`config.mk`:
```
export PLATFORM = asap7
export DESIGN_NAME = s2mm_burst_writer_flat
export DESIGN_NICKNAME = d
export VERILOG_FILES = /design/src/rtl/dma_pkg.sv /design/src/rtl/s2mm_burst_writer_if.sv /design/src/rtl/burst_len_fifo.sv /design/src/rtl/s2mm_burst_writer.sv /design/src/flat_wrapper.sv
export SDC_FILE = /design/constraint.sdc
export NUM_CORES = 1
export LEC_CHECK = 0
export BUFFER_PORTS_ARGS = -buffer_cell BUFx2_ASAP7_75t_R
export CAP_MARGIN = 20
export CORE_MARGIN = 1.2
export CORE_UTILIZATION = 59
export CORNER = WC
export CTS_CLUSTER_DIAMETER = 30
export DETAILED_ROUTE_END_ITERATION = 8
export PLACE_DENSITY_LB_ADDON = 0.2
export SLEW_MARGIN = 20
export SYNTH_ARGS = -nofsm -noshare
export SYNTH_HDL_FRONTEND = slang
export SYNTH_SLANG_ARGS = --single-unit
```
`constraint.sdc`:
```
# times in ps, capacitances in fF
create_clock -name m_axi_aclk -period 1720 [get_ports m_axi_aclk]
set_clock_uncertainty 5 [all_clocks]
set_input_delay 86 -clock m_axi_aclk [delete_from_list [all_inputs] [get_ports m_axi_aclk]]
set_output_delay 86 -clock m_axi_aclk [all_outputs]
set_load 3 [all_outputs]
```
`src/rtl/dma_pkg.sv`:
```
// Shared DMA definitions: AXI burst/cache encodings, the 4 KiB page size and a
// helper that turns a byte count into an AXI size exponent.
package dma_pkg;

  typedef enum logic [1:0] {
    AXI_BURST_FIXED = 2'b00,
    AXI_BURST_INCR  = 2'b01,
    AXI_BURST_WRAP  = 2'b10
  } axi_burst_e;

  typedef enum logic [3:0] {
    AXI_CACHE_DEVICE_NONBUF = 4'b0000,
    AXI_CACHE_DEVICE_BUF    = 4'b0001,
    AXI_CACHE_NORMAL_NC_BUF = 4'b0011
  } axi_cache_e;

  localparam int BOUNDARY_4K = 4096;

  // Exponent of a power-of-two byte count (8 -> 3, 16 -> 4, 32 -> 5).
  function automatic int bytes_log2(input int bytes);
    int r;
    r = 0;
    for (int i = 0; i < 16; i++) begin
      if ((1 << i) == bytes) r = i;
    end
    return r;
  endfunction

endpackage

```
`src/rtl/s2mm_burst_writer_if.sv`:
```
// AXI4 write channels plus the AXI-Stream input of the S2MM burst writer.
// master is the writer's view; slave is the memory/stream-source view.
interface s2mm_burst_writer_if #(
  parameter int DATA_WIDTH = 64,
  parameter int ADDR_WIDTH = 32
);
  logic [ADDR_WIDTH-1:0]   m_s2mm_axi_awaddr;
  logic [7:0]              m_s2mm_axi_awlen;
  logic [2:0]              m_s2mm_axi_awsize;
  logic [1:0]              m_s2mm_axi_awburst;
  logic [3:0]              m_s2mm_axi_awcache;
  logic [2:0]              m_s2mm_axi_awprot;
  logic                    m_s2mm_axi_awvalid;
  logic                    m_s2mm_axi_awready;

  logic [DATA_WIDTH-1:0]   m_s2mm_axi_wdata;
  logic [DATA_WIDTH/8-1:0] m_s2mm_axi_wstrb;
  logic                    m_s2mm_axi_wlast;
  logic                    m_s2mm_axi_wvalid;
  logic                    m_s2mm_axi_wready;

  logic [1:0]              m_s2mm_axi_bresp;
  logic                    m_s2mm_axi_bvalid;
  logic                    m_s2mm_axi_bready;

  logic [DATA_WIDTH-1:0]   s_s2mm_axis_tdata;
  logic                    s_s2mm_axis_tvalid;
  logic                    s_s2mm_axis_tlast;
  logic                    s_s2mm_axis_tready;

  modport master (
    output m_s2mm_axi_awaddr, m_s2mm_axi_awlen, m_s2mm_axi_awsize, m_s2mm_axi_awburst,
    output m_s2mm_axi_awcache, m_s2mm_axi_awprot, m_s2mm_axi_awvalid,
    input  m_s2mm_axi_awready,
    output m_s2mm_axi_wdata, m_s2mm_axi_wstrb, m_s2mm_axi_wlast, m_s2mm_axi_wvalid,
    input  m_s2mm_axi_wready,
    input  m_s2mm_axi_bresp, m_s2mm_axi_bvalid,
    output m_s2mm_axi_bready,
    input  s_s2mm_axis_tdata, s_s2mm_axis_tvalid, s_s2mm_axis_tlast,
    output s_s2mm_axis_tready
  );

  modport slave (
    input  m_s2mm_axi_awaddr, m_s2mm_axi_awlen, m_s2mm_axi_awsize, m_s2mm_axi_awburst,
    input  m_s2mm_axi_awcache, m_s2mm_axi_awprot, m_s2mm_axi_awvalid,
    output m_s2mm_axi_awready,
    input  m_s2mm_axi_wdata, m_s2mm_axi_wstrb, m_s2mm_axi_wlast, m_s2mm_axi_wvalid,
    output m_s2mm_axi_wready,
    output m_s2mm_axi_bresp, m_s2mm_axi_bvalid,
    input  m_s2mm_axi_bready,
    output s_s2mm_axis_tdata, s_s2mm_axis_tvalid, s_s2mm_axis_tlast,
    input  s_s2mm_axis_tready
  );
endinterface

```
`src/rtl/burst_len_fifo.sv`:
```
// Small FIFO carrying issued burst lengths (awlen) from the AW side to the W side.
module burst_len_fifo #(
  parameter int DEPTH = 4,
  parameter int WIDTH = 8
) (
  input  logic             clk,
  input  logic             rst_n,
  input  logic             push,
  input  logic [WIDTH-1:0] din,
  input  logic             pop,
  output logic [WIDTH-1:0] dout,
  output logic             full,
  output logic             empty
);
  localparam int PTR_W = (DEPTH > 1) ? $clog2(DEPTH) : 1;
  localparam int CNT_W = $clog2(DEPTH + 1);

  logic [WIDTH-1:0] mem [DEPTH];
  logic [PTR_W-1:0] wr_ptr_q, rd_ptr_q;
  logic [CNT_W-1:0] count_q;
  logic             push_ok, pop_ok;

  function automatic logic [PTR_W-1:0] ptr_inc(input logic [PTR_W-1:0] p);
    return (p == PTR_W'(DEPTH - 1)) ? '0 : p + PTR_W'(1);
  endfunction

  assign full    = (count_q == CNT_W'(DEPTH));
  assign empty   = (count_q == '0);
  assign push_ok = push && !full;
  assign pop_ok  = pop && !empty;
  assign dout    = mem[rd_ptr_q];

  // NOTE: state registers use non-blocking assignments so every flop samples
  // pre-edge values regardless of statement order.
  always_ff @(posedge clk or negedge rst_n) begin
    if (!rst_n) begin
      wr_ptr_q <= '0;
      rd_ptr_q <= '0;
      count_q  <= '0;
    end else begin
      if (push_ok) wr_ptr_q <= ptr_inc(wr_ptr_q);
      if (pop_ok)  rd_ptr_q <= ptr_inc(rd_ptr_q);
      case ({push_ok, pop_ok})
        2'b10:   count_q <= count_q + CNT_W'(1);
        2'b01:   count_q <= count_q - CNT_W'(1);
        default: ;
      endcase
    end
  end

  // NOTE: storage has no reset; clearing the pointers and count already makes
  // every stale entry unreachable.
  always_ff @(posedge clk) begin
    if (push_ok) mem[wr_ptr_q] <= din;
  end

endmodule

```
`src/rtl/s2mm_burst_writer.sv`:
```
// Stream-to-memory writer: splits a (address, beat count) command into AXI4 INCR
// bursts that never cross 4 KiB and streams AXIS data straight onto the W channel.
module s2mm_burst_writer
  import dma_pkg::*;
#(
  parameter int DATA_WIDTH      = 64,
  parameter int ADDR_WIDTH      = 32,
  parameter int MAX_BURST_LEN   = 16,
  parameter int MAX_OUTSTANDING = 4,
  parameter int LEN_WIDTH       = 16
) (
  input  logic                  m_axi_aclk,
  input  logic                  m_axi_aresetn,
  input  logic                  cmd_valid,
  output logic                  cmd_ready,
  input  logic [ADDR_WIDTH-1:0] cmd_addr,
  input  logic [LEN_WIDTH-1:0]  cmd_beats,
  s2mm_burst_writer_if.master   axi,
  output logic                  busy_o,
  output logic                  done_o,
  output logic                  resp_err_o,
  output logic                  tlast_err_o
);
  localparam int BYTES     = DATA_WIDTH / 8;
  localparam int SIZE_LOG2 = bytes_log2(BYTES);
  localparam int OUT_W     = $clog2(MAX_OUTSTANDING + 1);

  typedef enum logic {ST_IDLE, ST_RUN} state_e;

  state_e                state_q, state_d;
  logic                  launch, finish;
  logic                  cmd_fire, aw_fire, w_fire, b_fire;
  logic                  aw_valid_q;
  logic [ADDR_WIDTH-1:0] aw_addr_q, next_addr_q;
  logic [7:0]            aw_len_q;
  logic [LEN_WIDTH-1:0]  aw_remaining_q, w_remaining_q;
  logic [OUT_W-1:0]      outstanding_q;
  logic                  loaded_q;
  logic [7:0]            beat_cnt_q;
  logic                  done_q, resp_err_q, tlast_err_q;
  logic [12:0]           beats_to_4k;
  logic [31:0]           burst_beats;
  logic                  fifo_pop, fifo_full, fifo_empty;
  logic [7:0]            fifo_dout;

  assign cmd_ready = (state_q == ST_IDLE);
  assign busy_o    = (state_q == ST_RUN);
  assign cmd_fire  = cmd_valid && cmd_ready;
  assign aw_fire   = aw_valid_q && axi.m_s2mm_axi_awready;
  assign w_fire    = axi.s_s2mm_axis_tvalid && loaded_q && axi.m_s2mm_axi_wready;
  assign b_fire    = axi.m_s2mm_axi_bvalid;  // bready is tied high
  assign fifo_pop  = !loaded_q && !fifo_empty;

  // Next burst size: the smallest of what is left, the burst cap and the
  // beats remaining before the next 4 KiB page.
  always_comb begin
    beats_to_4k = (13'(BOUNDARY_4K) - {1'b0, next_addr_q[11:0]}) >> SIZE_LOG2;
    burst_beats = 32'(MAX_BURST_LEN);
    if (32'(aw_remaining_q) < burst_beats) burst_beats = 32'(aw_remaining_q);
    if (32'(beats_to_4k) < burst_beats)    burst_beats = 32'(beats_to_4k);
  end

  always_ff @(posedge m_axi_aclk or negedge m_axi_aresetn) begin
    if (!m_axi_aresetn) state_q <= ST_IDLE;
    else                state_q <= state_d;
  end

  // NOTE: every output of this block gets a default first, so no path leaves
  // a signal unassigned and no latch is inferred.
  always_comb begin
    state_d = state_q;
    launch  = 1'b0;
    finish  = 1'b0;
    case (state_q)
      ST_IDLE: if (cmd_valid) state_d = ST_RUN;
      ST_RUN: begin
        if (aw_remaining_q == '0 && !aw_valid_q && w_remaining_q == '0 &&
            outstanding_q == '0) begin
          finish  = 1'b1;
          state_d = ST_IDLE;
        end else if (!aw_valid_q && aw_remaining_q != '0 && !fifo_full &&
                     outstanding_q < OUT_W'(MAX_OUTSTANDING)) begin
          launch = 1'b1;
        end
      end
      default: state_d = ST_IDLE;
    endcase
  end

  // AW generation and outstanding-burst accounting.
  always_ff @(posedge m_axi_aclk or negedge m_axi_aresetn) begin
    if (!m_axi_aresetn) begin
      aw_valid_q     <= 1'b0;
      aw_addr_q      <= '0;
      aw_len_q       <= '0;
      next_addr_q    <= '0;
      aw_remaining_q <= '0;
      outstanding_q  <= '0;
    end else begin
      if (cmd_fire) begin
        next_addr_q    <= cmd_addr & ~ADDR_WIDTH'(BYTES - 1);
        aw_remaining_q <= cmd_beats;
      end else if (launch) begin
        aw_valid_q     <= 1'b1;
        aw_addr_q      <= next_addr_q;
        aw_len_q       <= 8'(burst_beats - 32'd1);
        next_addr_q    <= next_addr_q + (ADDR_WIDTH'(burst_beats) << SIZE_LOG2);
        aw_remaining_q <= aw_remaining_q - LEN_WIDTH'(burst_beats);
      end
      if (aw_fire) aw_valid_q <= 1'b0;
      case ({aw_fire, b_fire})
        2'b10:   outstanding_q <= outstanding_q + OUT_W'(1);
        2'b01:   if (outstanding_q != '0) outstanding_q <= outstanding_q - OUT_W'(1);
        default: ;
      endcase
    end
  end

  // W framing: load one burst length at a time and count its beats down.
  always_ff @(posedge m_axi_aclk or negedge m_axi_aresetn) begin
    if (!m_axi_aresetn) begin
      loaded_q      <= 1'b0;
      beat_cnt_q    <= '0;
      w_remaining_q <= '0;
      done_q        <= 1'b0;
      resp_err_q    <= 1'b0;
      tlast_err_q   <= 1'b0;
    end else begin
      done_q <= finish;
      if (fifo_pop) begin
        loaded_q   <= 1'b1;
        beat_cnt_q <= fifo_dout;
      end else if (w_fire) begin
        if (beat_cnt_q == 8'd0) loaded_q <= 1'b0;
        else                    beat_cnt_q <= beat_cnt_q - 8'd1;
      end
      if (cmd_fire) begin
        w_remaining_q <= cmd_beats;
        resp_err_q    <= 1'b0;
        tlast_err_q   <= 1'b0;
      end else begin
        if (w_fire) w_remaining_q <= w_remaining_q - LEN_WIDTH'(1);
        if (b_fire && axi.m_s2mm_axi_bresp != 2'b00) resp_err_q <= 1'b1;
        if (w_fire && (axi.s_s2mm_axis_tlast != (w_remaining_q == LEN_WIDTH'(1))))
          tlast_err_q <= 1'b1;
      end
    end
  end

  burst_len_fifo #(
    .DEPTH (MAX_OUTSTANDING),
    .WIDTH (8)
  ) u_len_fifo (
    .clk   (m_axi_aclk),
    .rst_n (m_axi_aresetn),
    .push  (aw_fire),
    .din   (aw_len_q),
    .pop   (fifo_pop),
    .dout  (fifo_dout),
    .full  (fifo_full),
    .empty (fifo_empty)
  );

  assign axi.m_s2mm_axi_awvalid = aw_valid_q;
  assign axi.m_s2mm_axi_awaddr  = aw_addr_q;
  assign axi.m_s2mm_axi_awlen   = aw_len_q;
  assign axi.m_s2mm_axi_awsize  = 3'(SIZE_LOG2);
  assign axi.m_s2mm_axi_awburst = AXI_BURST_INCR;
  assign axi.m_s2mm_axi_awcache = AXI_CACHE_NORMAL_NC_BUF;
  assign axi.m_s2mm_axi_awprot  = 3'b000;

  assign axi.m_s2mm_axi_wdata   = axi.s_s2mm_axis_tdata;
  assign axi.m_s2mm_axi_wstrb   = '1;
  assign axi.m_s2mm_axi_wlast   = loaded_q && (beat_cnt_q == 8'd0);
  assign axi.m_s2mm_axi_wvalid  = axi.s_s2mm_axis_tvalid && loaded_q;
  assign axi.s_s2mm_axis_tready = axi.m_s2mm_axi_wready && loaded_q;
  assign axi.m_s2mm_axi_bready  = 1'b1;

  assign done_o      = done_q;
  assign resp_err_o  = resp_err_q;
  assign tlast_err_o = tlast_err_q;

endmodule
```
`src/flat_wrapper.sv`:
```
// flat-port wrapper written by rule: the top's interface ports become plain ports
module s2mm_burst_writer_flat import dma_pkg::*;
#(
  parameter int DATA_WIDTH      = 64,
  parameter int ADDR_WIDTH      = 32,
  parameter int MAX_BURST_LEN   = 16,
  parameter int MAX_OUTSTANDING = 4,
  parameter int LEN_WIDTH       = 16
)
  (m_axi_aclk, m_axi_aresetn, cmd_valid, cmd_ready, cmd_addr, cmd_beats, busy_o, done_o, resp_err_o, tlast_err_o, axi_m_s2mm_axi_awaddr, axi_m_s2mm_axi_awlen, axi_m_s2mm_axi_awsize, axi_m_s2mm_axi_awburst, axi_m_s2mm_axi_awcache, axi_m_s2mm_axi_awprot, axi_m_s2mm_axi_awvalid, axi_m_s2mm_axi_awready, axi_m_s2mm_axi_wdata, axi_m_s2mm_axi_wstrb, axi_m_s2mm_axi_wlast, axi_m_s2mm_axi_wvalid, axi_m_s2mm_axi_wready, axi_m_s2mm_axi_bresp, axi_m_s2mm_axi_bvalid, axi_m_s2mm_axi_bready, axi_s_s2mm_axis_tdata, axi_s_s2mm_axis_tvalid, axi_s_s2mm_axis_tlast, axi_s_s2mm_axis_tready);
  s2mm_burst_writer_if #(.DATA_WIDTH(DATA_WIDTH), .ADDR_WIDTH(ADDR_WIDTH)) axi_i ();
  input  logic m_axi_aclk;
  input  logic m_axi_aresetn;
  input  logic cmd_valid;
  output logic cmd_ready;
  input  logic [ADDR_WIDTH-1:0] cmd_addr;
  input  logic [LEN_WIDTH-1:0] cmd_beats;
  output logic busy_o;
  output logic done_o;
  output logic resp_err_o;
  output logic tlast_err_o;
  output wire logic [$bits(axi_i.m_s2mm_axi_awaddr)-1:0] axi_m_s2mm_axi_awaddr;
  output wire logic [$bits(axi_i.m_s2mm_axi_awlen)-1:0] axi_m_s2mm_axi_awlen;
  output wire logic [$bits(axi_i.m_s2mm_axi_awsize)-1:0] axi_m_s2mm_axi_awsize;
  output wire logic [$bits(axi_i.m_s2mm_axi_awburst)-1:0] axi_m_s2mm_axi_awburst;
  output wire logic [$bits(axi_i.m_s2mm_axi_awcache)-1:0] axi_m_s2mm_axi_awcache;
  output wire logic [$bits(axi_i.m_s2mm_axi_awprot)-1:0] axi_m_s2mm_axi_awprot;
  output wire logic [$bits(axi_i.m_s2mm_axi_awvalid)-1:0] axi_m_s2mm_axi_awvalid;
  input wire logic [$bits(axi_i.m_s2mm_axi_awready)-1:0] axi_m_s2mm_axi_awready;
  output wire logic [$bits(axi_i.m_s2mm_axi_wdata)-1:0] axi_m_s2mm_axi_wdata;
  output wire logic [$bits(axi_i.m_s2mm_axi_wstrb)-1:0] axi_m_s2mm_axi_wstrb;
  output wire logic [$bits(axi_i.m_s2mm_axi_wlast)-1:0] axi_m_s2mm_axi_wlast;
  output wire logic [$bits(axi_i.m_s2mm_axi_wvalid)-1:0] axi_m_s2mm_axi_wvalid;
  input wire logic [$bits(axi_i.m_s2mm_axi_wready)-1:0] axi_m_s2mm_axi_wready;
  input wire logic [$bits(axi_i.m_s2mm_axi_bresp)-1:0] axi_m_s2mm_axi_bresp;
  input wire logic [$bits(axi_i.m_s2mm_axi_bvalid)-1:0] axi_m_s2mm_axi_bvalid;
  output wire logic [$bits(axi_i.m_s2mm_axi_bready)-1:0] axi_m_s2mm_axi_bready;
  input wire logic [$bits(axi_i.s_s2mm_axis_tdata)-1:0] axi_s_s2mm_axis_tdata;
  input wire logic [$bits(axi_i.s_s2mm_axis_tvalid)-1:0] axi_s_s2mm_axis_tvalid;
  input wire logic [$bits(axi_i.s_s2mm_axis_tlast)-1:0] axi_s_s2mm_axis_tlast;
  output wire logic [$bits(axi_i.s_s2mm_axis_tready)-1:0] axi_s_s2mm_axis_tready;
  assign axi_m_s2mm_axi_awaddr = axi_i.m_s2mm_axi_awaddr;
  assign axi_m_s2mm_axi_awlen = axi_i.m_s2mm_axi_awlen;
  assign axi_m_s2mm_axi_awsize = axi_i.m_s2mm_axi_awsize;
  assign axi_m_s2mm_axi_awburst = axi_i.m_s2mm_axi_awburst;
  assign axi_m_s2mm_axi_awcache = axi_i.m_s2mm_axi_awcache;
  assign axi_m_s2mm_axi_awprot = axi_i.m_s2mm_axi_awprot;
  assign axi_m_s2mm_axi_awvalid = axi_i.m_s2mm_axi_awvalid;
  assign axi_i.m_s2mm_axi_awready = axi_m_s2mm_axi_awready;
  assign axi_m_s2mm_axi_wdata = axi_i.m_s2mm_axi_wdata;
  assign axi_m_s2mm_axi_wstrb = axi_i.m_s2mm_axi_wstrb;
  assign axi_m_s2mm_axi_wlast = axi_i.m_s2mm_axi_wlast;
  assign axi_m_s2mm_axi_wvalid = axi_i.m_s2mm_axi_wvalid;
  assign axi_i.m_s2mm_axi_wready = axi_m_s2mm_axi_wready;
  assign axi_i.m_s2mm_axi_bresp = axi_m_s2mm_axi_bresp;
  assign axi_i.m_s2mm_axi_bvalid = axi_m_s2mm_axi_bvalid;
  assign axi_m_s2mm_axi_bready = axi_i.m_s2mm_axi_bready;
  assign axi_i.s_s2mm_axis_tdata = axi_s_s2mm_axis_tdata;
  assign axi_i.s_s2mm_axis_tvalid = axi_s_s2mm_axis_tvalid;
  assign axi_i.s_s2mm_axis_tlast = axi_s_s2mm_axis_tlast;
  assign axi_s_s2mm_axis_tready = axi_i.s_s2mm_axis_tready;
  s2mm_burst_writer #(.DATA_WIDTH(DATA_WIDTH), .ADDR_WIDTH(ADDR_WIDTH), .MAX_BURST_LEN(MAX_BURST_LEN), .MAX_OUTSTANDING(MAX_OUTSTANDING), .LEN_WIDTH(LEN_WIDTH)) u_core (.m_axi_aclk(m_axi_aclk), .m_axi_aresetn(m_axi_aresetn), .cmd_valid(cmd_valid), .cmd_ready(cmd_ready), .cmd_addr(cmd_addr), .cmd_beats(cmd_beats), .axi(axi_i), .busy_o(busy_o), .done_o(done_o), .resp_err_o(resp_err_o), .tlast_err_o(tlast_err_o));
endmodule
```
Word-level counts from Yosys, hierarchy flattened
Memories as Yosys holds them, arrays and structs flattened.
Cells that the tools add are included.
{"block": "word_totals", "register_bits": 128, "mem_bits_rw": 32, "inputBits": 122, "out_inout_bits": 134, "memories": 1}
{"block": "classes", "n_addsub": 12, "n_lt_le_gt_ge": 3, "eq_ne": 12, "mux": 36, "bitwise_logic": 2, "reduce_logical": 43}
{"name": "u_core.u_len_fifo.mem", "words": 4, "width": 8, "read_ports": 1, "rd_ports_with_merged_regs": 0, "wr": 1, "line_no": "burst_len_fifo.sv:18", "rtl": "logic [WIDTH-1:0] mem [DEPTH];"}
{"op": "16-bit 2-to-1 mux", "count": 6}
{"op": "32-bit 2-to-1 mux", "count": 2}
{"op": "32-bit adder", "count": 1}
{"op": "16-bit logical NOT", "count": 2}
{"op": "10-bit by 32-bit < comparator with 1-bit output", "count": 1}
{"op": "8-bit 2-to-1 mux", "count": 3}
{"op": "2-bit nonzero test", "count": 10}
{"op": "1-bit 2-to-1 mux", "count": 19}
{"op": "1-bit logical AND", "count": 17}
{"op": "16-bit by 1-bit equality test with 1-bit output, second input constant", "count": 1}
{"op": "16-bit by 5-bit < comparator with 1-bit output, second input constant", "count": 1}
{"op": "16-bit nonzero test", "count": 1}
{"op": "16-bit by 1-bit subtractor with 16-bit output, second input constant", "count": 1}
{"op": "16-bit subtractor", "count": 1}
{"op": "8-bit by 1-bit subtractor with 8-bit output, second input constant", "count": 2}
{"op": "13-bit by 12-bit subtractor with 13-bit output, first input constant", "count": 1}
{"op": "3-bit case mux with 2 select lines", "count": 2}
{"op": "2-bit AND reduction", "count": 5}
{"op": "2-bit equality test, second input constant", "count": 4}
{"op": "8-bit logical NOT", "count": 1}
{"op": "3-bit by 1-bit adder with 3-bit output, second input constant", "count": 2}
{"op": "3-bit logical NOT", "count": 2}
{"op": "3-bit by 1-bit subtractor with 3-bit output, second input constant", "count": 2}
{"op": "2-bit by 1-bit adder with 2-bit output, second input constant", "count": 2}
{"op": "12 further kinds", "count": 19}

Longest topological paths before layout
Gate-level depths: netlist of the first run.
{"block": "logic_depth", "depth_word": 10, "depth_mapped": 16, "ltp_nobuf": 14}

By module
From an unflattened synthesis of the first run, not the netlist that was laid out.
{"block": "unflattened", "cells_unflattened": 1128, "area_unflattened_um2": 146.179}
{"mod": "s2mm_burst_writer", "instances": 1, "cells_each": 916, "area_per_inst_um2": 117.792}
{"mod": "burst_len_fifo", "instances": 1, "cells_each": 212, "area_per_inst_um2": 28.387}

Worst setup path before layout of the first run
No wires, ideal clock.
{"block": "synth_path", "path_kind": "flip-flop to flip-flop", "start": "register u_core.aw_remaining_q[4]", "end": "register u_core.aw_remaining_q[4]", "arrival_ps": 843.6, "t_required_ps": 1703.1, "slack_ps": 859.5, "stages_incl_launch_ff": 16, "synth_period_minus_slack_ps": 860.5, "path_cell_list": "DFFASRHQNx1 -> AND3x1 -> AND4x2 -> XNOR2x2 -> OR4x1 -> AND3x1 -> BUFx2 -> AOI21x1 -> INVx1 -> FAx1 -> AND3x1 -> NOR3x1 -> FAx1 -> AND3x1 -> AO21x1 -> OA21x2"}
{"block": "synth_via", "elab_chain_len": 8}
{"element": "from (decl)", "line_no": "s2mm_burst_writer.sv:36", "rtl": "logic [LEN_WIDTH-1:0] aw_remaining_q, w_remaining_q;"}
{"element": "from (signal assigned)", "line_no": "s2mm_burst_writer.sv:102", "rtl": "aw_remaining_q <= cmd_beats;"}
{"element": "from (signal assigned)", "line_no": "s2mm_burst_writer.sv:108", "rtl": "aw_remaining_q <= aw_remaining_q - LEN_WIDTH'(burst_beats);"}
{"element": "branches (longest 8 deep; another with 10-bit by 32-bit < comparator with 1-bit output)"}
Several ways; the timed one is not identified. The select of a mux whose other input is x is not followed.
A chain may end at the register's enable or synchronous reset.

Final worst setup path of the first run
{"block": "layout_path", "start": "register u_core.aw_remaining_q[4]", "end": "register u_core.aw_remaining_q[5]"}
The elaborated chain is that of the path after synthesis.

==> key figures, run 1 <==
Outcome
  – Status: completed

Setup path
  – CP most frequent cell: AND3x1
  – Crit Path Category: reg2reg
  – Critical Path RT: 1803 ps
  – CP startpoint: u_core.aw_remaining_q[4]$_DFFE_PN0P_
  – Critical path fanouts, max: 9
  – Critical path startpoint category: flop
  – Worst R2R Setup Slack: 765 ps
  – Crit path cell chain: AND3x1 > AND4x2 > XNOR2x2 > OR4x1 > AND3x1 > AOI21x1 > INVx1 > FAx1 > AND3x1 > NOR3x1 > FAx1 > OR3x1 > AND3x1 > AO21x1
  – Worst setup EP type: flop
  – Reg2Reg Depth: 14
  – CP peak stage delay: 133 ps
  – R2r endpoint: u_core.aw_remaining_q[5]$_DFFE_PN0P_
  – Critical Path AT: 1038 ps
  – CP max stage cell: DFFASRHQNx1
  – Worst setup path end: u_core.aw_remaining_q[5]$_DFFE_PN0P_
  – Reg2reg start: u_core.aw_remaining_q[4]$_DFFE_PN0P_

Clock tree
  – Post-CTS Setup Bufs: 0
  – TritonCTS clock tree: done
  – Inserted Clock Buffers: 17
  – Clock Sinks: 139
  – H-tree depth: 4
  – Root buffer selected by CTS: BUFx4
  – Clock Path Buffers: 2
  – Worst-Skew Late Latency: 126 ps
  – Cts repair resizes: 0
  – Clock transition at path regs: 23 ps

Yosys
  – Seq cells post-synth: 139
  – Xor/xnor share of the synthesized area: 0.0616
  – Most common library cells after synthesis: 139 x BUFx2, 119 x DFFASRHQNx1, 99 x INVx1
  – Post-synth ARST share: 0.856
  – Synth area leaders: DFFASRHQNx1 34%, BUFx2 7.6%, OA21x2 6.1%, XNOR2x2 5.2%, AND3x1 5.1%
  – Post-synth cell types: 47
  – Simple-Gate Fraction of Synth Area: 0.219
  – Adder-cell share of the synthesized area: 0.00854
  – Compound-Gate Fraction of Synth Area: 0.212
  – Cell with the most instances after synthesis: BUFx2
  – Share of Yosys cell area claimed by the top area cell type: 0.339
  – Synth Instances: 1,014
  – Sequential element share of the synthesized area: 0.383
  – YS warnings: 1
  – Synth area leader: DFFASRHQNx1
  – Mapped Area: 133 um^2
  – Post-synth top flop: DFFASRHQNx1
  – Combinational family with the most area after synthesis: simple AND/OR/NAND/NOR gates
  – Avg Inst Size Synth: 0.131 um^2

Floorplanning
  – Initial core utilization: 0.599
  – Die footprint: 304 um^2
  – Core area: 222 um^2
  – Num ports: 256
  – DIE HEIGHT: 17.4 um
  – Row cnt: 55
  – Die Span X: 17.4 um

Route
  – Number of remaining DRC errors: 0
  – Vias: 9,685
  – M3 wire length: 1320 um
  – M4 wire len: 318 um
  – Wire per inst: 2.17 um
  – Post-route ant nets: 0
  – Vias per cell: 7.60
  – Final WL: 2760 um
  – Routed length on M2: 1000 um
  – Pre-antenna DRT Iters: 4
  – Initial DRC count: 199

Final layout
  – Footprint of the multi-input gates: 66.7 um^2
  – ANT cells: 0
  – Share of post-route cells with drive strength above 1: 0.338
  – Synth-to-layout area growth: 9.68%
  – Reg area: 50.9 um^2
  – NumNets Final: 1,276
  – Filler instances: 1,275

Place
  – I/O Buffers: 100
  – Final GP Congestion: 0.578
  – Hpwl dp: 2020 um

Power and ir drop
  – Leak pwr: 1.83 uW
  – Total power: 156 uW
  – P_sw: 42.6 uW
  – Int Pwr: 112 uW
  – Cell Pwr Density: 1070 nW/um^2
  – Switch share: 0.273
  – Clock network power share: 0.472
  – Worst vdd ir: 0.776 mV
  – Comb power frac: 0.130
  – Sequential share of power: 0.398

Worst hold path
  – HP Class: in2reg

Global routing
  – Largest net degree at the start of global routing: 75
  – First-pass GRT wire length: 4320 um
  – Vias in the first global route: 8,650
  – GRT Overall Usage: 0.109
  – Overflow after GRT: 0

STA
  – Period utilisation layout: 0.555
  – Unrepaired setup endpoints after global routing: false
  – Fmax: 1050 MHz
  – Worst Tran Pin Value: 243 ps
  – Total negative slack: 0 ps
  – Final setup fails: 0
  – Final Hold Viols: 0
  – Slew headroom: 0.242
  – Fin. max-slew vios: 0
  – Period minus WS final: 955 ps

Run
  – Max cap viols: 0
layout make-up:
cell class,count,area share
multi-input combinational,626,0.457
sequential,139,0.349
timing repair buffer,125,0.0648
tie,143,0.0428
clock buffer,24,0.0306
inverter,99,0.0296
tap,110,0.0220
clock inverter,8,0.00459
cells in the final DEF, fill, tap and decap left out, types with 39 or more instances in the layout:
cell	count
TIEHIx1	133
AO21x1	67
AND3x1	77
DFFASRHQNx1	119
BUFx2	121
NAND2x1	72
INVx1	99
OR3x1	39
OA21x2	80
XNOR2x2	43
power by group through the flow:
stage	Clock [uW]	Sequential [uW]	Combinational (uW)
after floorplan	0	62.8	20.4
after global routing	76.3	62.5	21.3
after global placement	0	63.4	19.5
after CTS	73.8	62.2	20.2
final	73.7	62.2	20.3
after detailed placement	0	63.5	19.7
worst min path at each step:
stage / from / cells past startpoint / slack (ps) / to
after detailed placement: u_core.axi.m_s2mm_axi_awaddr[5]$_DFFE_PN0P_ / 1 / 80 / u_core.axi.m_s2mm_axi_awaddr[5]$_DFFE_PN0P_
after floorplan: m_axi_aresetn / 0 / 53 / u_core.aw_remaining_q[0]$_DFFE_PN0P_
after CTS: m_axi_aresetn / 1 / 0.6 / u_core.outstanding_q[1]$_DFFE_PN0P_
after global routing: cmd_addr[25] / 2 / 0.2 / u_core.next_addr_q[25]$_DFFE_PN0P_
final: cmd_addr[25] / 2 / 5 / u_core.next_addr_q[25]$_DFFE_PN0P_
after global placement: u_core.axi.m_s2mm_axi_awaddr[12]$_DFFE_PN0P_ / 1 / 79 / u_core.axi.m_s2mm_axi_awaddr[12]$_DFFE_PN0P_
state kept, by name, summed over array words and instances (netlist names), 2 cells and up:
register,cells
u_core.axi.m_s2mm_axi_awaddr,29
u_core.u_len_fifo.count_q,3
u_core.aw_remaining_q,16
u_core.beat_cnt_q,8
u_core.next_addr_q,29
u_core.u_len_fifo.mem,20
u_core.u_len_fifo.wr_ptr_q,2
u_core.u_len_fifo.rd_ptr_q,2
u_core.outstanding_q,3
u_core.axi.m_s2mm_axi_awlen,5
u_core.w_remaining_q,16
critical path, delay by kind of cell (launching register included):
kind                       cells  cell delay [ps]
AOI/OAI and AO/OA              2               79
and+or+nand+nor                8              472
xor gates and xnor gates       1               64
DFF                            1              133
adders and majority gates      2              117
buffers and inverters          1               44
routing by layer:
| layer | up-vias | share of wire | GRT usage |
|---|---|---|---|
| M3 | 700 | 0.48 | 0.214 |
| M1 | 3516 | - | - |
| M4 | 183 | 0.12 | 0.0237 |
| M5 | 34 | 0.040 | 0.0297 |
| M2 | 5252 | 0.36 | 0.264 |
| M6 | 0 | 0.0033 | 0.00579 |
| M7 | - | 0 | 0 |
cells by family after synthesis:
| kind of cell | after synthesis |
|---|---|
| AOI/OAI and AO/OA | 253 |
| xor gates and xnor gates | 51 |
| adders and majority gates | 7 |
| buffers and inverters | 247 |
| DFF | 139 |
| other | 2 |
| and+or+nand+nor | 315 |
metrics by stage:
step	setup slack, ps	hold WS, ps	area (um^2)	utilization	cells
floorplan	859	52.8	139	-	1155
global placement	786	78.8	139	0.627	1223
detailed placement	781	80.0	139	0.628	1225
CTS	779	0.591	146	0.655	1270
global route	739	0.241	146	0.657	1274
finish	765	4.92	146	0.657	1274
repair_timing:
item,4_1_cts,5_1_grt
endpoints found under the setup margin,0,0
hold buffers,13,2
hold endpoints to repair,16,5
(Power assumes the default switching activity.)
==> run 2, diff against run 1 <==
--- a/config.mk
+++ b/config.mk
@@ -8,7 +8,7 @@
 export BUFFER_PORTS_ARGS = -buffer_cell BUFx2_ASAP7_75t_R
 export CAP_MARGIN = 20
 export CORE_MARGIN = 1.2
-export CORE_UTILIZATION = 59
+export CORE_UTILIZATION = 55
 export CORNER = WC
 export CTS_CLUSTER_DIAMETER = 30
 export DETAILED_ROUTE_END_ITERATION = 8
==> constraint.sdc (replaced) <==
# times in ps, capacitances in fF
create_clock -name m_axi_aclk -period 890 [get_ports m_axi_aclk]
set_clock_uncertainty 5 [all_clocks]
set_input_delay 44.5 -clock m_axi_aclk [delete_from_list [all_inputs] [get_ports m_axi_aclk]]
set_output_delay 44.5 -clock m_axi_aclk [all_outputs]
set_load 3 [all_outputs]
==> run 2 against run 1 <==
Via count grew 4.0%. Sequential share of layout area shrank 1.6 points. Maximum frequency grew 11%. Design area grew 4.8%. Largest power group unchanged. Highest routed layer unchanged. Die area grew 6.2%. Critical path depth shrank 1.
==> key figures, run 2 (same netlist as run 1, synthesis figures left out) <==
Route
  – Pre-antenna DRT Iters: 4 (unchanged)
  – Initial DRC count: 224 (+13%)
  – Final WL: 2820 um (+2.3%)
  – Vias per cell: 7.32 (-3.7%)
  – Highest routed layer: M6
  – M4 wire len: 339 um (+6.6%)
  – M3 wire length: 1350 um (+2.5%)
  – Wire per inst: 2.05 um (-5.3%)
  – Post-route ant nets: 0 (unchanged)
  – Routed length on M2: 1020 um (+1.8%)
  – Number of remaining DRC errors: 0 (unchanged)
  – Vias: 10,100 (+4.0%)

Place
  – I/O Buffers: 100 (unchanged)
  – Dpl cell area: 141 um^2 (+1.2%)
  – Hpwl dp: 2060 um (+1.9%)
  – Final GP Congestion: 0.595 (+2.9%)

Setup path
  – Worst R2R Setup Slack: 33 ps (-732 ps)
  – Reg2reg start: u_core.aw_remaining_q[10]$_DFFE_PN0P_
  – Crit Path Category: reg2reg
  – Reg2Reg Depth: 13 (-1)
  – Critical path fanouts, max: 9 (unchanged)
  – Worst setup EP type: flop
  – R2r endpoint: u_core.next_addr_q[31]$_DFFE_PN0P_
  – Critical Path AT: 943 ps (-95 ps)
  – Critical Path RT: 976 ps (-827 ps)
  – Critical path startpoint category: flop

Final layout
  – NumNets Final: 1,374 (+7.7%)
  – ANT cells: 0 (unchanged)
  – Filler instances: 1,297 (+1.7%)
  – Synth-to-layout area growth: 14.9%
  – Share of post-route cells with drive strength above 1: 0.388 (+0.0506)
  – Final instance area: 153 um^2 (+4.8%)
  – Most frequent cells in the layout: 220 x BUFx2, 133 x TIEHIx1, 119 x DFFASRHQNx1, 100 x INVx1, 80 x OA21x2
  – Most common cell after layout, fill and taps aside: BUFx2

Global routing
  – First-pass GRT wire length: 4430 um (+2.6%)
  – GRT Overall Usage: 0.104 (-0.00458)
  – Overflow after GRT: 0 (unchanged)
  – Largest net degree at the start of global routing: 61 (-19%)
  – Vias in the first global route: 9,021 (+4.3%)

STA
  – Final Hold Viols: 0 (unchanged)
  – Slew headroom: 0.367 (+0.125)
  – Unrepaired setup endpoints after global routing: false
  – Fin. max-slew vios: 0 (unchanged)
  – Period utilisation layout: 0.962 (+0.407)
  – Final setup fails: 0 (unchanged)
  – Total negative slack: 0 ps (unchanged)
  – Period minus WS final: 857 ps (-98.1 ps)
  – Worst Tran Pin Value: 203 ps (-40.0 ps)
  – Fmax: 1170 MHz (+11%)

Power and ir drop
  – Cell Pwr Density: 1980 nW/um^2 (+85%)
  – P_sw: 84.6 uW (+98%)
  – Total power: 302 uW (+94%)
  – Comb power frac: 0.141 (+0.011)
  – Leak pwr: 1.93 uW (+5.1%)
  – Int Pwr: 216 uW (+93%)
  – Switch share: 0.280 (+0.00670)
  – Sequential share of power: 0.397 (about the same)
  – Clock network power share: 0.462 (-0.010)
  – Worst vdd ir: 1.36 mV (+76%)

Clock tree
  – TritonCTS clock tree: done
  – Root buffer selected by CTS: BUFx4
  – Clock Sinks: 139 (unchanged)
  – H-tree depth: 4 (unchanged)
  – Clock transition at path regs: 25 ps (+2 ps)
  – Post-CTS Setup Bufs: 0 (unchanged)
  – Worst-Skew Late Latency: 126 ps (about the same)
  – Clock Path Buffers: 2 (unchanged)
  – Inserted Clock Buffers: 17 (unchanged)

Floorplanning
  – Die Span X: 18.0 um (+3.1%)
  – DIE HEIGHT: 18.0 um (+3.1%)
  – Die footprint: 323 um^2 (+6.2%)
  – Core area: 239 um^2 (+7.4%)
  – Row cnt: 57 (+3.6%)
  – Num ports: 256 (unchanged)
  – Initial core utilization: 0.558 (-0.0412)

Run
  – Max cap viols: 0 (unchanged)

Worst hold path
  – HP Class: in2async

Outcome
  – Status: completed
[run 2: per-layer routing]
metal | vias to the layer above | GRT usage
M3 | 706 | 0.203
M4 | 196 | 0.0260
M1 | 3712 | -
M7 | - | 0
M6 | 0 | 0.00288
M5 | 28 | 0.0294
M2 | 5428 | 0.252
[run 2: per-stage QoR]
| step | hold slack (ps) | worst slack, ps | util | instances |
|---|---|---|---|---|
| after global placement | 78.6 | 50.9 | 0.592 | 1251 |
| after detailed placement | 79.8 | 44.1 | 0.592 | 1251 |
| after floorplan | 11.3 | 29.5 | - | 1155 |
| after global routing | -0.0114 | 11.1 | 0.642 | 1376 |
| after CTS | 0.124 | 37.1 | 0.640 | 1371 |
| final | 2.02 | 33.4 | 0.642 | 1376 |
[run 2: worst max path at each step]
stage,slack (ps),startpoint,cells past startpoint,end
detailed placement,44,u_core.aw_remaining_q[10]$_DFFE_PN0P_,13,u_core.next_addr_q[31]$_DFFE_PN0P_
global route,11,u_core.aw_remaining_q[10]$_DFFE_PN0P_,13,u_core.next_addr_q[31]$_DFFE_PN0P_
CTS,37,u_core.aw_remaining_q[10]$_DFFE_PN0P_,13,u_core.next_addr_q[31]$_DFFE_PN0P_
finish,33,u_core.aw_remaining_q[10]$_DFFE_PN0P_,13,u_core.next_addr_q[31]$_DFFE_PN0P_
global placement,51,u_core.aw_remaining_q[10]$_DFFE_PN0P_,13,u_core.next_addr_q[31]$_DFFE_PN0P_
floorplan,29,u_core.aw_remaining_q[4]$_DFFE_PN0P_,15,u_core.aw_remaining_q[4]$_DFFE_PN0P_
[run 2: cell type report]
cell class	instances	area, um^2	area share
Timing Repair Buffer	223	16.5	0.108
Sequential cell	139	50.9	0.333
Tap cell	114	3.32	0.0217
Clock buffer	22	4.23	0.0276
Multi-Input combinational cell	626	66.7	0.436
Clock inverter	10	0.802	0.00524
Tie cell	143	6.25	0.0409
Inverter	99	4.33	0.0283
[run 2: timing repair]
| action | in CTS | in global routing |
|---|---|---|
| hold buffers | 88 | 5 |
| endpoints found under the setup margin | 0 | 0 |
| hold endpoints to repair | 124 | 7 |
[run 2: critical path, stage by stage, from the launching register on]
cell         delay (ps)
DFFASRHQNx1         102
AND4x1               97
AND4x2               85
XNOR2x2              63
OR3x1                55
AOI211x1             30
AOI21x1              23
INVx1                33
FAx1                 49
MAJx2                68
AO211x2              56
OR5x1                73
XOR2x2               53
AO21x1               27
[run 2: power groups by stage]
| stage | registers, uW | logic (uW) | clock network (uW) |
|---|---|---|---|
| 6_report | 120 | 42.6 | 140 |
| 5_1_grt | 121 | 44.9 | 146 |
| 4_1_cts | 120 | 42.1 | 141 |
| 3_5_place_dp | 122 | 37.0 | 0 |
| 3_3_place_gp | 122 | 36.4 | 0 |
| 2_1_floorplan | 121 | 38.2 | 0 |
==> run 3, diff against run 2 <==
--- a/config.mk
+++ b/config.mk
@@ -12,6 +12,7 @@
 export CORNER = WC
 export CTS_CLUSTER_DIAMETER = 30
 export DETAILED_ROUTE_END_ITERATION = 8
+export HOLD_SLACK_MARGIN = 6.0
 export PLACE_DENSITY_LB_ADDON = 0.2
 export SLEW_MARGIN = 20
 export SYNTH_ARGS = -nofsm -noshare
==> run 3 against run 2 <==
Setup slack worse by 14 ps. Clock power hardly changed. Wire length is 0.78% higher. Global-route usage is 0.050 points higher. Die area stayed put. Register-to-register slack worse by 14 ps. Sequential share of layout area is 0.27 points lower. Cell count is 1.2% higher. Total power is 0.25% higher. Largest cell class unchanged. Largest power group unchanged. Highest routed layer unchanged.
==> key figures, run 3 (same netlist as run 1, synthesis figures left out) <==
Final layout
  – Most common cell after layout, fill and taps aside: BUFx2
  – Synth-to-layout area growth: 15.9%
  – Post-layout util: 0.647 (+0.00526)
  – ANT cells: 0 (unchanged)
  – NumNets Final: 1,391 (+1.2%)
  – Share of post-route cells with drive strength above 1: 0.397 (+0.00891)
  – Finished Layout Cells: 1,393 (+1.2%)
  – Most frequent cells in the layout: 237 x BUFx2, 133 x TIEHIx1, 119 x DFFASRHQNx1, 100 x INVx1, 80 x OA21x2

Floorplanning
  – Die footprint: 323 um^2 (unchanged)
  – Initial core utilization: 0.558 (unchanged)
  – Core area: 239 um^2 (unchanged)
  – DIE HEIGHT: 18.0 um (unchanged)
  – Die Span X: 18.0 um (unchanged)
  – Num ports: 256 (unchanged)
  – Row cnt: 57 (unchanged)

STA
  – Worst Tran Pin Value: 199 ps (-3.32 ps)
  – Slew headroom: 0.377 (+0.0104)
  – Fmax: 1150 MHz (-1.6%)
  – Total negative slack: 0 ps (unchanged)
  – Fin. max-slew vios: 0 (unchanged)
  – Period minus WS final: 870 ps (+13.7 ps)
  – Period utilisation layout: 0.978 (+0.0154)
  – Final setup fails: 0 (unchanged)
  – Unrepaired setup endpoints after global routing: false
  – Final Hold Viols: 0 (unchanged)

Route
  – Vias per cell: 7.31 (-0.10%)
  – Final WL: 2850 um (+0.78%)
  – Vias: 10,200 (+1.1%)
  – Number of remaining DRC errors: 0 (unchanged)
  – Initial DRC count: 247 (+10%)
  – Pre-antenna DRT Iters: 4 (unchanged)
  – Wire per inst: 2.04 um (-0.45%)
  – Post-route ant nets: 0 (unchanged)

Worst hold path
  – Beginning of the worst hold path: cmd_addr[12]
  – HP Class: in2reg

Global routing
  – M2 Usage GRT: 0.253 (+0.000340)
  – Largest net degree at the start of global routing: 61 (unchanged)
  – Most used routing layer: M2
  – GR Util M3: 0.204 (+0.000741)
  – GRT Overall Usage: 0.105 (+0.000504)
  – Vias in the first global route: 9,087 (+0.73%)
  – Overflow after GRT: 0 (unchanged)
  – First-pass GRT wire length: 4460 um (+0.65%)
  – M4 GRT Util: 0.0261 (+0.000121)

Power and ir drop
  – Worst vdd ir: 1.37 mV (+0.48%)
  – Cell Pwr Density: 1960 nW/um^2 (-0.56%)
  – Leak pwr: 1.95 uW (+1.3%)

Clock tree
  – TritonCTS clock tree: done
  – Inserted Clock Buffers: 17 (unchanged)
  – Worst-Skew Late Latency: 126 ps (about the same)
  – Clock Sinks: 139 (unchanged)
  – Post-CTS Setup Bufs: 0 (unchanged)
  – Clock Path Buffers: 2 (unchanged)
  – H-tree depth: 4 (unchanged)
  – Clock transition at path regs: 25 ps (about the same)
  – Root buffer selected by CTS: BUFx4

Setup path
  – CP most frequent cell: OA21x2
  – Crit path depth: 14 (+1)
  – CP max stage cell: DFFASRHQNx1
  – Worst setup path end: u_core.next_addr_q[23]$_DFFE_PN0P_
  – CP startpoint: u_core.aw_remaining_q[8]$_DFFE_PN0P_
  – Reg2Reg Depth: 14 (+1)
  – Crit-path leading delay family: simple AND/OR/NAND/NOR gates
  – Worst setup EP type: flop
  – Crit Path Category: reg2reg
  – CP peak stage delay: 108 ps (+6 ps)
  – R2r endpoint: u_core.next_addr_q[23]$_DFFE_PN0P_
  – Crit path cell chain: AND5x2 > AND4x2 > XNOR2x2 > OR4x1 > AND3x1 > AOI21x1 > INVx1 > FAx1 > MAJx2 > AO211x2 > OA21x2 > OA21x2 > AO221x1 > BUFx2
  – Reg2reg start: u_core.aw_remaining_q[8]$_DFFE_PN0P_
  – Critical Path RT: 976 ps (about the same)
  – Worst R2R Setup Slack: 20 ps (-14 ps)
  – Critical path fanouts, max: 8 (-1)
  – Critical Path AT: 957 ps (+14 ps)
  – CP Buf/Inv Count: 2 (+1)
  – Critical path startpoint category: flop

Run
  – Max cap viols: 0 (unchanged)

Place
  – Hpwl dp: 2060 um (unchanged)
  – I/O Buffers: 100 (unchanged)
  – Final GP Congestion: 0.595 (unchanged)
  – Placed insts: 1,251 (unchanged)

Outcome
  – Status: completed
==> run 3: cell count changes in the layout (fill, tap and decap cells not counted), sizes merged <==
cell | before | now
BUF | 245 | 262
==> run 3: timing repair <==
action,CTS,global route
endpoints found under the setup margin,0,2
hold buffers,105,5
endpoints found under the hold margin,127,14
==> run 3: layout make-up <==
cell class | instances | area (um^2)
well taps | 114 | 3.32
flip-flops and latches | 139 | 50.9
multi-input cells | 626 | 66.7
clock inverters | 10 | 0.802
clock buffers | 22 | 4.23
tie cells | 143 | 6.25
repair buffers | 240 | 17.7
fillers | 1285 | 84.2
inverters | 99 | 4.33
==> run 3: worst reg2reg max path: stages (launching register included) <==
cell and delay, ps:
DFFASRHQNx1 108, AND5x2 89, AND4x2 78, XNOR2x2 63, OR4x1 63, AND3x1 39
AOI21x1 27, INVx1 32, FAx1 57, MAJx2 70, AO211x2 68, OA21x2 45
OA21x2 31, AO221x1 30, BUFx2 30
==> run 3: power by group <==
part | internal, uW | switching [uW]
combinational | 24.3 | 17.6
sequential | 112 | 7.86
clock | 80.4 | 59.3
==> run 3: worst min-delay path by stage <==
stage | end | slack (ps) | depth (start not counted)
final | u_core.next_addr_q[12]$_DFFE_PN0P_ | 12 | 4
after global routing | u_core.next_addr_q[27]$_DFFE_PN0P_ | 8 | 5
after CTS | u_core.w_remaining_q[3]$_DFFE_PN0P_ | 7 | 4
after detailed placement | u_core.axi.m_s2mm_axi_awaddr[14]$_DFFE_PN0P_ | 80 | 1
after global placement | u_core.axi.m_s2mm_axi_awaddr[23]$_DFFE_PN0P_ | 79 | 1
after floorplan | u_core.aw_remaining_q[0]$_DFFE_PN0P_ | 11 | 0
==> run 3: per-stage QoR <==
stage | hold slack, ps | total power, uW | setup WS, ps | cell area, um^2
detailed placement | 79.8 | 159 | 44.1 | 141
floorplan | 11.3 | 159 | 29.5 | 139
CTS | 6.86 | 304 | 19.6 | 154
global placement | 78.6 | 159 | 50.9 | 141
global route | 7.70 | 312 | 2.66 | 154
finish | 11.8 | 303 | 19.7 | 154
==> run 3: layer usage <==
metal  wire (um)  up-vias
M5           114       28
M6             4        0
M2          1040     5482
M1             -     3746
M7             0        -
M4           326      202
M3          1360      726
